--- src/rtl/bpsk_symbol_ctrl.sv ---
// bpsk_symbol_ctrl -- symbol sequencer for a LUT-based BPSK modulator.
//
// Takes one DATA_WIDTH-bit word per frame and walks the carrier LUT address
// (sample_idx) through SAMPLE_NUMBER samples per symbol. Each symbol's
// polarity is given on sym_bit. A frame can optionally begin with an
// alternating 1,0,1,... preamble of PREAMBLE_LEN symbols. The frame then
// sends the word MSB first. A new word offered during the last sample of a
// frame is chained into the next frame with no gap and no preamble.
//
// Build option:
//   BPSK_CTRL_PREAMBLE_EN  defined   -> PREAMBLE state and counter present
//                          undefined -> accept goes straight to DATA
//
// Ports:
//   clk, rst        rising-edge clock, asynchronous active-high reset
//   en              global advance enable (freezes everything when low)
//   s_data/s_valid  word input; s_ready indicates acceptance (with en)
//   sample_idx      carrier LUT address
//   sym_bit         1 = +sine, 0 = -sine
//   sym_valid       modulator output meaningful (not IDLE)
//   sym_start       first sample of a symbol
//   frame_done      one-cycle pulse on the last sample of a frame
//   busy            state is not IDLE
module bpsk_symbol_ctrl #(
  parameter int SAMPLE_NUMBER = 256,
  parameter int DATA_WIDTH    = 12,
  parameter int PREAMBLE_LEN  = 8
) (
  input  logic                             clk,
  input  logic                             rst,
  input  logic                             en,
  input  logic [DATA_WIDTH-1:0]            s_data,
  input  logic                             s_valid,
  output logic                             s_ready,
  output logic [$clog2(SAMPLE_NUMBER)-1:0] sample_idx,
  output logic                             sym_bit,
  output logic                             sym_valid,
  output logic                             sym_start,
  output logic                             frame_done,
  output logic                             busy
);

  localparam int SW      = $clog2(SAMPLE_NUMBER);
  localparam int CNT_MAX = (DATA_WIDTH > PREAMBLE_LEN) ? DATA_WIDTH : PREAMBLE_LEN;
  localparam int CW      = (CNT_MAX > 1) ? $clog2(CNT_MAX) : 1;

  typedef enum logic [1:0] {IDLE, PREAMBLE, DATA} state_t;

  state_t                state_q, state_d;
  logic [SW-1:0]         sample_q, sample_d;
  logic [CW-1:0]         cnt_q, cnt_d;
  logic [DATA_WIDTH-1:0] shreg_q, shreg_d;

  logic last_sample;
  logic last_data;
  logic accept;

  always_ff @(posedge clk or posedge rst) begin
    if (rst) begin
      state_q  <= IDLE;
      sample_q <= '0;
      cnt_q    <= '0;
      shreg_q  <= '0;
    end else begin
      state_q  <= state_d;
      sample_q <= sample_d;
      cnt_q    <= cnt_d;
      shreg_q  <= shreg_d;
    end
  end

  always_comb begin
    state_d  = state_q;
    sample_d = sample_q;
    cnt_d    = cnt_q;
    shreg_d  = shreg_q;

    // SAMPLE_NUMBER is a power of two, so the all-ones index is the symbol end
    // and the +1 below wraps to 0 on its own.
    last_sample = (sample_q == {SW{1'b1}});
    last_data   = (state_q == DATA) && last_sample && (cnt_q == CW'(DATA_WIDTH - 1));

    // rst gating keeps s_ready low for the whole reset pulse, not just after
    // the first edge.
    s_ready    = en && !rst && ((state_q == IDLE) || last_data);
    accept     = s_valid && s_ready;
    frame_done = en && last_data;
    sym_valid  = (state_q != IDLE);
    busy       = (state_q != IDLE);
    sym_start  = sym_valid && (sample_q == '0);
    sample_idx = sample_q;

    case (state_q)
`ifdef BPSK_CTRL_PREAMBLE_EN
      PREAMBLE: sym_bit = ~cnt_q[0];  // symbol 0 -> 1, symbol 1 -> 0, ...
`endif
      DATA:     sym_bit = shreg_q[DATA_WIDTH-1];
      default:  sym_bit = 1'b0;
    endcase

    if (en) begin
      case (state_q)
        IDLE: begin
          if (accept) begin
            shreg_d  = s_data;
            sample_d = '0;
            cnt_d    = '0;
`ifdef BPSK_CTRL_PREAMBLE_EN
            state_d  = PREAMBLE;
`else
            state_d  = DATA;
`endif
          end
        end
`ifdef BPSK_CTRL_PREAMBLE_EN
        PREAMBLE: begin
          sample_d = sample_q + SW'(1);
          if (last_sample) begin
            if (cnt_q == CW'(PREAMBLE_LEN - 1)) begin
              cnt_d   = '0;
              state_d = DATA;
            end else begin
              cnt_d = cnt_q + CW'(1);
            end
          end
        end
`endif
        DATA: begin
          sample_d = sample_q + SW'(1);
          if (last_sample) begin
            shreg_d = shreg_q << 1;
            if (last_data) begin
              cnt_d = '0;
              // A chained word starts its data immediately: no preamble.
              if (accept) begin
                shreg_d = s_data;
              end else begin
                shreg_d = '0;
                state_d = IDLE;
              end
            end else begin
              cnt_d = cnt_q + CW'(1);
            end
          end
        end
        default: state_d = IDLE;
      endcase
    end
  end

endmodule

--- config.mk ---
export PLATFORM = ihp-sg13g2
export DESIGN_NAME = bpsk_symbol_ctrl
export DESIGN_NICKNAME = d
export VERILOG_FILES = /design/src/rtl/bpsk_symbol_ctrl.sv
export SDC_FILE = /design/constraint.sdc
export NUM_CORES = 1
export LEC_CHECK = 0
export BUFFER_PORTS_ARGS = -buffer_cell sg13g2_buf_2
export CAP_MARGIN = 10
export CELL_PAD_IN_SITES_DETAIL_PLACEMENT = 1
export CELL_PAD_IN_SITES_GLOBAL_PLACEMENT = 1
export CORE_MARGIN = 20
export CORE_UTILIZATION = 43
export CTS_CLUSTER_DIAMETER = 150
export DETAILED_ROUTE_END_ITERATION = 12
export PLACE_DENSITY_LB_ADDON = 0.25
export SYNTH_ARGS = -nofsm -noshare
export SYNTH_HDL_FRONTEND = slang
export SYNTH_SLANG_ARGS = --single-unit
--- constraint.sdc ---
create_clock -name clk -period 1.4 [get_ports clk]
set_clock_uncertainty 0.05 [all_clocks]
set_input_delay 0.21 -clock clk [delete_from_list [all_inputs] [get_ports clk]]
set_output_delay 0.21 -clock clk [all_outputs]
set_load 0.1 [all_outputs]
==> impl_metrics.csv, run 1 <==
group,metric,value,unit
status,status,"finished, violations left",
status,violations,"negative setup slack",
power_and_ir_drop,p_leak,142,nW
timing,rsz0062_at_grt,"yes",
floorplan,die-area,0.0132,mm²
floorplan,rows,19,
clock_tree,insertion_delay,200,ps
yosys,synth_nets,162,
timing,finalSetupViolCount,1,
placement,globalplace.congestion,0.495,
clock_tree,postCtsHoldBufs,0,
layout,syn_to_final_growth,23.4,%
critical_path,critical-path-max-stage-delay,240,ps
global_routing,antenna_found_initial,0,
hold_path,hp-class,"in2reg",
power_and_ir_drop,p_total,1.53,mW
power_and_ir_drop,power.density,512,mW/mm²
drt,remaining_drc_errors,0,
critical_path,cpLargestDelayFamily,"simple AND/OR/NAND/NOR gates",
timing,drv_fanout,0,
drt,vias,1365,
drt,wl_metal3,2.47,mm
yosys,ys_warn_count,1,
critical_path,cp-end-kind,"primary output",
critical_path,cp.required,1140,ps
critical_path,start_kind,"flop",
drt,drt-wirelength-per-cell,28.3,µm
timing,setup_slack,-24.1,ps
timing,fmax,702,MHz
drt,routed.top_layer,"Metal4",
timing,slew_headroom,0.910,
yosys,ys_seq_area_frac,0.506,
floorplan,start_util,0.450,
global_routing,grt_pass1_wl,9.30,mm
yosys,synth_area,0.00242,mm²
timing,fin_crit_sh,1.02,
floorplan,tap_cells,0,
yosys,ys_seq_elements,25,
floorplan,die_x,115,µm
timing,max_slew.worst_pin.slew,225,ps
layout,final_util,0.556,
drt,drtIter0Drc,88,
clock_tree,clockBufferDepth,2,
placement,dp_hpwl,4.19,mm
layout,drive_gt1_frac,0.267,
drt,dr_wl_metal4,305,µm
critical_path,r2r_cells,8,
global_routing,grt_usage,0.0648,
floorplan,die_h,115,µm
clock_tree,cts_tree,"built",
critical_path,cp_max_fo,6,
clock_tree,htreeDepth,2,
timing,min_period,1420,ps
clock_tree,clkSlewWorstSetupHoldPaths,50,ps
critical_path,path_depth,6,
critical_path,crit_chain,"nand3b_1 > nor4_2 > buf_2 > nor2_2 > nor3_2 > buf_8",
layout,fin_nets,225,
drt,drtPass1Iterations,4,
critical_path,critical_path_arrival,1160,ps
critical_path,worstSetupPathType,"reg2out",
timing,hold_violations,0,
yosys,syn_avg_cell_area,16.6,µm²
clock_tree,clockRootBuffer,"buf_4",
hold_path,min_path_cells,3,
drt,finalWirelength,5.95,mm
placement,io_buffers,29,
floorplan,io_pins,30,
global_routing,grt_pass1_vias,1414,
job,maxCapViolCount,0,
critical_path,r2r_slack,70,ps
drt,routed_via_density,6.50,
timing,hold_slack,151,ps
global_routing,grt.overflow.total,0,
clock_tree,cts_num_sinks,25,
critical_path,critPathSlowestCell,"dfrbpq_1",
layout,mostFrequentLayoutCells,"29 x buf_2, 29 x buf_1, 20 x nor2_1, 17 x o21ai_1, 16 x dfrbpq_1",
yosys,synth_cell_types,25,
power_and_ir_drop,ir_worst_vdd,5080,µV
yosys,synthCells,146,
critical_path,critPathBufInv,2,
clock_tree,cts_made_buffers,5,
timing,tns,-24.1,ps
drt,ant_nets,0,
layout,antennaDiodeCount,0,
drt,wirelength_metal2,3.18,mm
global_routing,grt_max_degree,9,
timing,slew_viol_final,0,
floorplan,core-area,0.00538,mm²
-- cells by family after synthesis --
| group | share of synthesized area |
|---|---|
| buffers and inverters | 0.0682 |
| flip-flops | 0.506 |
| multiplexers | 0.00749 |
| AND/OR/NAND/NOR | 0.226 |
| AO/OA/AOI/OAI | 0.192 |
-- tightest hold or removal path, cell delays in order --
cell and delay [ps]:
buf_2 60, nand3_1 50, o21ai_1 50
-- sequential cells by signal, summed over array words and instances, names as in the netlist --
register and count:
shreg_q 12, sample_idx 8, cnt_q 4, state_q 1
-- cell type report --
class,count,area (µm²)
Timing Repair Buffer,63,573
Fill cell,383,2390
Clock buffer,5,72.6
Sequential cell,25,1240
Clock inverter,3,16.3
Multi-Input combinational cell,108,1050
Inverter,6,34.5
-- repair_timing --
action	4_1_cts	5_1_grt
endpoints found under the hold margin	0	0
setup buffers	16	5
pin swaps	4	6
setup endpoints to repair	3	13
resized for setup	3	7
-- through the flow --
stage,instance area (µm²),instances,setup slack (ps)
global placement,2730,184,164
detailed placement,2730,184,71.8
CTS,2950,208,-0.847
floorplan,2460,146,-272
finish,2990,210,-24.1
global route,2990,210,-115
-- power by group --
group / internal, mW / switching [mW]
Sequential: 0.999 / 0.0151
Combinational: 0.0527 / 0.150
Clock: 0.139 / 0.175
Total: 1.19 / 0.340
-- Yosys cell counts, drive strengths merged --
master	number	area, µm²
dfrbpq	25	1220
nor2	21	156
o21ai	17	154
a21oi	14	127
a22oi	12	130
nand2	10	72.6
and2	7	63.5
buf	7	132
inv	6	32.7
nand4	6	65.3
nor3	4	43.5
nor4	4	54.4
a21o	3	39.9
nand3b	3	38.1
nand3	2	18.1
a221oi	1	14.5
and3	1	12.7
and4	1	14.5
mux2	1	18.1
or2	1	9.07
-- routing by layer --
layer | GRT usage | vias to the layer above
Metal4 | 0 | 0
Metal3 | 0.0953 | 57
Metal1 | - | 675
Metal5 | 0 | -
Metal2 | 0.174 | 633
-- path summary, 6_finish.rpt --
kind                                  from       endpoint
worst max-delay path              cnt_q[0]        s_ready
worst min-delay path             s_data[0]     shreg_q[0]
worst max register to register    cnt_q[0]     shreg_q[7]
worst min register to register  shreg_q[5]     shreg_q[5]
max in group asynchronous              rst  sample_idx[2]
min in group asynchronous              rst     state_q[1]
Power figures use the tool's default switching activity.
==> run 2, diff against run 1 <==
- CELL_PAD_IN_SITES_DETAIL_PLACEMENT: 1 -> unset
- CELL_PAD_IN_SITES_GLOBAL_PLACEMENT: 1 -> unset
- CORE_UTILIZATION: 43 -> 54
==> run 2 against run 1 <==
  * Non-clock buffer count increased by 4
  * First-iteration DRC count increased by 5.7%
  * Sequential power about the same
  * Routed wire length decreased by 8.8%
  * Hold slack got worse by 35 ps
  * The run still ends with negative setup slack unresolved
  * Die area decreased by 14%
  * Sequential share of layout area decreased by 1.1 points
  * Sequential cell count unchanged
  * Fmax decreased by 2.1%
==> impl_metrics.csv, run 2 (synthesized netlist as in run 1, its figures left out) <==
group,metric,value,unit
hold_path,whs_endpoint,"shreg_q[0]",
status,violations,"negative setup slack",
hold_path,min_from,"s_data[0]",
power_and_ir_drop,power.density,471,mW/mm²
floorplan,core-area,0.00429,mm²
power_and_ir_drop,pwr-share-seq,0.696,
drt,remaining_drc_errors,0,
drt,finalWirelength,5.42,mm
critical_path,worstSetupPathType,"reg2out",
power_and_ir_drop,p_sw_frac,0.224,
layout,final_util,0.718,
clock_tree,clockBufferDepth,2,
layout,largest_reg_flops,12,
clock_tree,cts_num_sinks,25,
drt,vias,1358,
floorplan,die-area,0.0114,mm²
clock_tree,htreeDepth,2,
drt,ant_nets,0,
critical_path,rr_startpoint,"sample_idx[7]",
placement,dp_hpwl,3.68,mm
layout,antennaDiodeCount,0,
timing,slew_viol_final,0,
clock_tree,insertion_delay,220,ps
global_routing,grt_usage,0.0692,
drt,routed_via_density,6.35,
clock_tree,postCtsHoldBufs,0,
critical_path,start_kind,"flop",
timing,hold_slack,116,ps
power_and_ir_drop,internal_power,1.12,mW
timing,fin_crit_sh,1.04,
power_and_ir_drop,ir_worst_vdd,6160,µV
critical_path,rr_endpoint,"state_q[1]",
critical_path,cp_max_fo,3,
floorplan,tap_cells,0,
critical_path,critical_path_arrival,1190,ps
drt,dr_wl_metal4,233,µm
critical_path,cp.required,1140,ps
floorplan,die_x,107,µm
clock_tree,cts_made_buffers,5,
drt,drtPass1Iterations,4,
floorplan,io_pins,30,
drt,wl_metal3,2.28,mm
placement,dpl_cell_area,0.00275,mm²
timing,tns,-54.3,ps
layout,layout_commonest_cell,"buf_2",
layout,mostFrequentLayoutCells,"36 x buf_2, 28 x buf_1, 20 x nor2_1, 17 x o21ai_1",
hold_path,hp-class,"in2reg",
timing,hold_violations,0,
clock_tree,clkSlewWorstSetupHoldPaths,80,ps
drt,wirelength_metal2,2.89,mm
timing,rsz0062_at_grt,"yes",
timing,slew_headroom,0.898,
drt,drt-wirelength-per-cell,25.3,µm
placement,globalplace.congestion,0.495,
layout,fin_area,0.00308,mm²
placement,io_buffers,29,
global_routing,grt_max_degree,9,
critical_path,r2r_slack,30,ps
power_and_ir_drop,p_leak,100,nW
global_routing,grt_pass1_vias,1352,
power_and_ir_drop,pwr-share-comb,0.138,
timing,fmax,688,MHz
job,maxCapViolCount,0,
floorplan,start_util,0.565,
power_and_ir_drop,p_sw,0.325,mW
floorplan,die_h,107,µm
timing,setup_slack,-54.3,ps
critical_path,cp-end-kind,"primary output",
timing,drv_fanout,0,
floorplan,rows,17,
timing,min_period,1450,ps
layout,regMostFlops,"shreg_q",
status,status,"finished, violations left",
layout,drive_gt1_frac,0.290,
global_routing,grt.overflow.total,0,
global_routing,grt_pass1_wl,8.55,mm
layout,fin_nets,229,
power_and_ir_drop,clkPwrFrac,0.166,
clock_tree,cts_tree,"built",
hold_path,min_path_cells,3,
drt,drtIter0Drc,93,
global_routing,antenna_found_initial,0,
layout,syn_to_final_growth,27.0,%
timing,max_slew.worst_pin.slew,256,ps
clock_tree,clockRootBuffer,"buf_2",
timing,finalSetupViolCount,1,
critical_path,r2r_cells,10,
-- run 2: cell count changes in the layout (fill, tap and decap cells not counted), sizes merged --
cell	before	now
buf	68	72
-- run 2: power groups by stage --
| stage | Sequential, mW | Clock, mW | Combinational, mW |
|---|---|---|---|
| after detailed placement | 1.03 | 0 | 0.181 |
| after floorplan | 1.11 | 0 | 0.0448 |
| final | 1.01 | 0.240 | 0.200 |
| after global placement | 1.03 | 0 | 0.177 |
| after CTS | 1.01 | 0.240 | 0.198 |
| after global routing | 1.01 | 0.270 | 0.213 |
-- run 2: through the flow --
step | instances | setup slack, ps | power, mW
2_1_floorplan | 146 | -272 | 1.16
3_3_place_gp | 185 | 180 | 1.21
3_5_place_dp | 185 | 144 | 1.22
4_1_cts | 211 | -26.1 | 1.44
5_1_grt | 214 | -117 | 1.49
6_report | 214 | -54.3 | 1.45
-- run 2: cell type report --
| cell class | instances | area (µm²) |
|---|---|---|
| Sequential cell | 25 | 1240 |
| Fill cell | 184 | 1210 |
| Multi-Input combinational cell | 108 | 1050 |
| Timing Repair Buffer | 67 | 686 |
| Clock buffer | 5 | 45.4 |
| Inverter | 6 | 32.7 |
| Clock inverter | 3 | 16.3 |
-- run 2: how the worst max path moves through the flow --
| stage | cells past startpoint | slack, ps | start | to |
|---|---|---|---|---|
| finish | 5 | -50 | sample_idx[7] | s_ready |
| detailed placement | 6 | 140 | cnt_q[0] | shreg_q[7] |
| global placement | 7 | 180 | rst | shreg_q[2] |
| floorplan | 5 | -270 | sample_idx[2] | s_ready |
| CTS | 5 | -30 | sample_idx[0] | s_ready |
| global route | 5 | -120 | sample_idx[7] | s_ready |
-- run 2: timing repair --
| item | CTS | global route |
|---|---|---|
| setup buffers | 18 | 6 |
| pin swaps | 6 | 8 |
| hold endpoints to repair | 0 | 0 |
| endpoints found under the setup margin | 3 | 18 |
| resized for setup | 3 | 17 |
| gates cloned | 0 | 0 |
-- run 2: layer usage --
layer   part of all wire  track usage  vias to the layer above
Metal1                 -            -                      682
Metal2              0.53        0.184                      623
Metal3              0.42        0.102                       51
Metal4             0.043      0.00219                        2
Metal5            0.0039            0                        -
-- run 2: worst max-delay path, cell delays in order, from the launching register on --
cell and delay, ps:
dfrbpq_2 220, nand4_1 150, nor4_2 230, nor2_2 90, nor3_2 150, buf_16 140
==> run 3, diff against run 2 <==
- SKIP_LAST_GASP: unset -> 1
- TNS_END_PERCENT: unset -> 50
==> run 3 against run 2 <==
  * The flow still finishes with violations (negative setup slack)
  * Fmax rose by 0.15%
  * Routed wire length barely moved
  * Hold slack got worse by 2.2 ps
  * Clock power barely moved
  * Power fell by 0.18%
  * Critical path type unchanged
  * Critical endpoint unchanged
==> impl_metrics.csv, run 3 (synthesized netlist as in run 1, its figures left out) <==
group,metric,value,unit
status,status,"finished, violations left",
status,violations,"negative setup slack",
layout,regArea,0.00124,mm²
timing,slew_viol_final,0,
critical_path,critical_path_arrival,1190,ps
power_and_ir_drop,p_sw_frac,0.223,
placement,globalplace.congestion,0.495,
placement,dp_hpwl,3.68,mm
clock_tree,cts_made_buffers,5,
power_and_ir_drop,power.density,476,mW/mm²
timing,slew_headroom,0.898,
clock_tree,htreeDepth,2,
hold_path,min_path_cells,3,
floorplan,core-area,0.00429,mm²
global_routing,antenna_found_initial,0,
layout,largest_reg_flops,12,
placement,dp.cells,185,
floorplan,rows,17,
layout,drive_gt1_frac,0.271,
placement,io_buffers,29,
global_routing,grt_usage,0.0692,
job,maxCapViolCount,0,
layout,antennaDiodeCount,0,
global_routing,grt_pass1_vias,1352,
timing,finalSetupViolCount,2,
clock_tree,cts_tree,"built",
drt,remaining_drc_errors,0,
drt,drtIter0Drc,77,
critical_path,r2r_slack,20,ps
layout,final_util,0.708,
timing,fin_crit_sh,1.04,
clock_tree,insertion_delay,210,ps
layout,syn_to_final_growth,25.3,%
power_and_ir_drop,ir_worst_vdd,4860,µV
power_and_ir_drop,internal_power,1.12,mW
floorplan,start_util,0.565,
timing,setup_slack,-52.2,ps
critical_path,start_kind,"flop",
clock_tree,clkSlewWorstSetupHoldPaths,80,ps
drt,ant_nets,0,
hold_path,whs_endpoint,"shreg_q[0]",
clock_tree,clockRootBuffer,"buf_2",
timing,fmax,689,MHz
layout,multiInputGateArea,0.00105,mm²
drt,vias,1358,
timing,tns,-77.1,ps
power_and_ir_drop,p_sw,0.322,mW
clock_tree,cts_num_sinks,25,
layout,layout_commonest_cell,"buf_2",
floorplan,die_x,107,µm
placement,pre_cts_slack,144,ps
timing,hold_violations,0,
critical_path,cp-end-kind,"primary output",
layout,fin_nets,229,
critical_path,rr_endpoint,"state_q[1]",
critical_path,cp.required,1140,ps
critical_path,worstSetupPathType,"reg2out",
global_routing,grt_max_degree,9,
power_and_ir_drop,pwr-share-seq,0.697,
hold_path,hp-class,"in2reg",
power_and_ir_drop,pwr-share-comb,0.139,
timing,drv_fanout,0,
floorplan,die_h,107,µm
critical_path,rr_startpoint,"sample_idx[7]",
power_and_ir_drop,clkPwrFrac,0.164,
hold_path,min_from,"s_data[0]",
drt,finalWirelength,5.42,mm
layout,final.fill_count,189,
timing,max_slew.worst_pin.slew,256,ps
critical_path,r2r_cells,10,
layout,finalNonFillerCells,214,
clock_tree,clockBufferDepth,2,
global_routing,grt.overflow.total,0,
floorplan,tap_cells,0,
timing,hold_slack,114,ps
timing,rsz0062_at_grt,"yes",
floorplan,io_pins,30,
critical_path,cp_max_fo,3,
drt,drt-wirelength-per-cell,25.3,µm
timing,min_period,1450,ps
layout,mostFrequentLayoutCells,"35 x buf_2, 32 x buf_1, 20 x nor2_1, 17 x o21ai_1",
drt,routed_via_density,6.35,
layout,regMostFlops,"shreg_q",
global_routing,grt_pass1_wl,8.55,mm
drt,drtPass1Iterations,4,
floorplan,die-area,0.0114,mm²
clock_tree,postCtsHoldBufs,0,
power_and_ir_drop,p_leak,101,nW
run 3: metal layers:
layer / up-vias / track usage / wire length [µm]
Metal4: 0 / 0.00219 / 247
Metal5: - / 0 / 0
Metal3: 51 / 0.102 / 2310
Metal2: 626 / 0.184 / 2860
Metal1: 681 / - / -
run 3: layout make-up:
type | instances | area share
Clock inverter | 3 | 0.00538
Sequential cell | 25 | 0.410
Multi-Input combinational cell | 108 | 0.347
Clock buffer | 5 | 0.0149
Inverter | 6 | 0.0108
Timing Repair Buffer | 67 | 0.212
run 3: power by group through the flow:
stage	logic [mW]	registers, mW	clock network, mW
3_5_place_dp	0.181	1.03	0
5_1_grt	0.213	1.01	0.270
4_1_cts	0.198	1.01	0.240
6_report	0.200	1.01	0.237
2_1_floorplan	0.0448	1.11	0
3_3_place_gp	0.177	1.03	0
run 3: worst max path at each step:
stage                       endpoint     startpoint  slack [ps]
final                        s_ready  sample_idx[7]         -50
after floorplan              s_ready  sample_idx[2]        -270
after detailed placement  shreg_q[7]       cnt_q[0]         140
after global routing         s_ready  sample_idx[7]        -110
after global placement    shreg_q[2]            rst         180
after CTS                    s_ready  sample_idx[0]         -30
run 3: worst max-delay path: stages, from the launching register on:
cell	delay, ps
dfrbpq_2	210
nand4_1	160
nor4_2	230
nor2_2	90
nor3_2	150
buf_16	140
run 3: what timing repair did:
action	CTS	global route
hold endpoints to repair	0	0
endpoints found under the setup margin	3	18
gates resized for setup	1	11
pin swaps	6	6
gates cloned	0	0
setup buffers	18	6
run 3: metrics by stage:
stage | cell area [µm²] | total power [mW]
floorplan | 2460 | 1.16
global placement | 2750 | 1.21
detailed placement | 2750 | 1.22
CTS | 2950 | 1.44
global route | 3040 | 1.49
finish | 3040 | 1.45
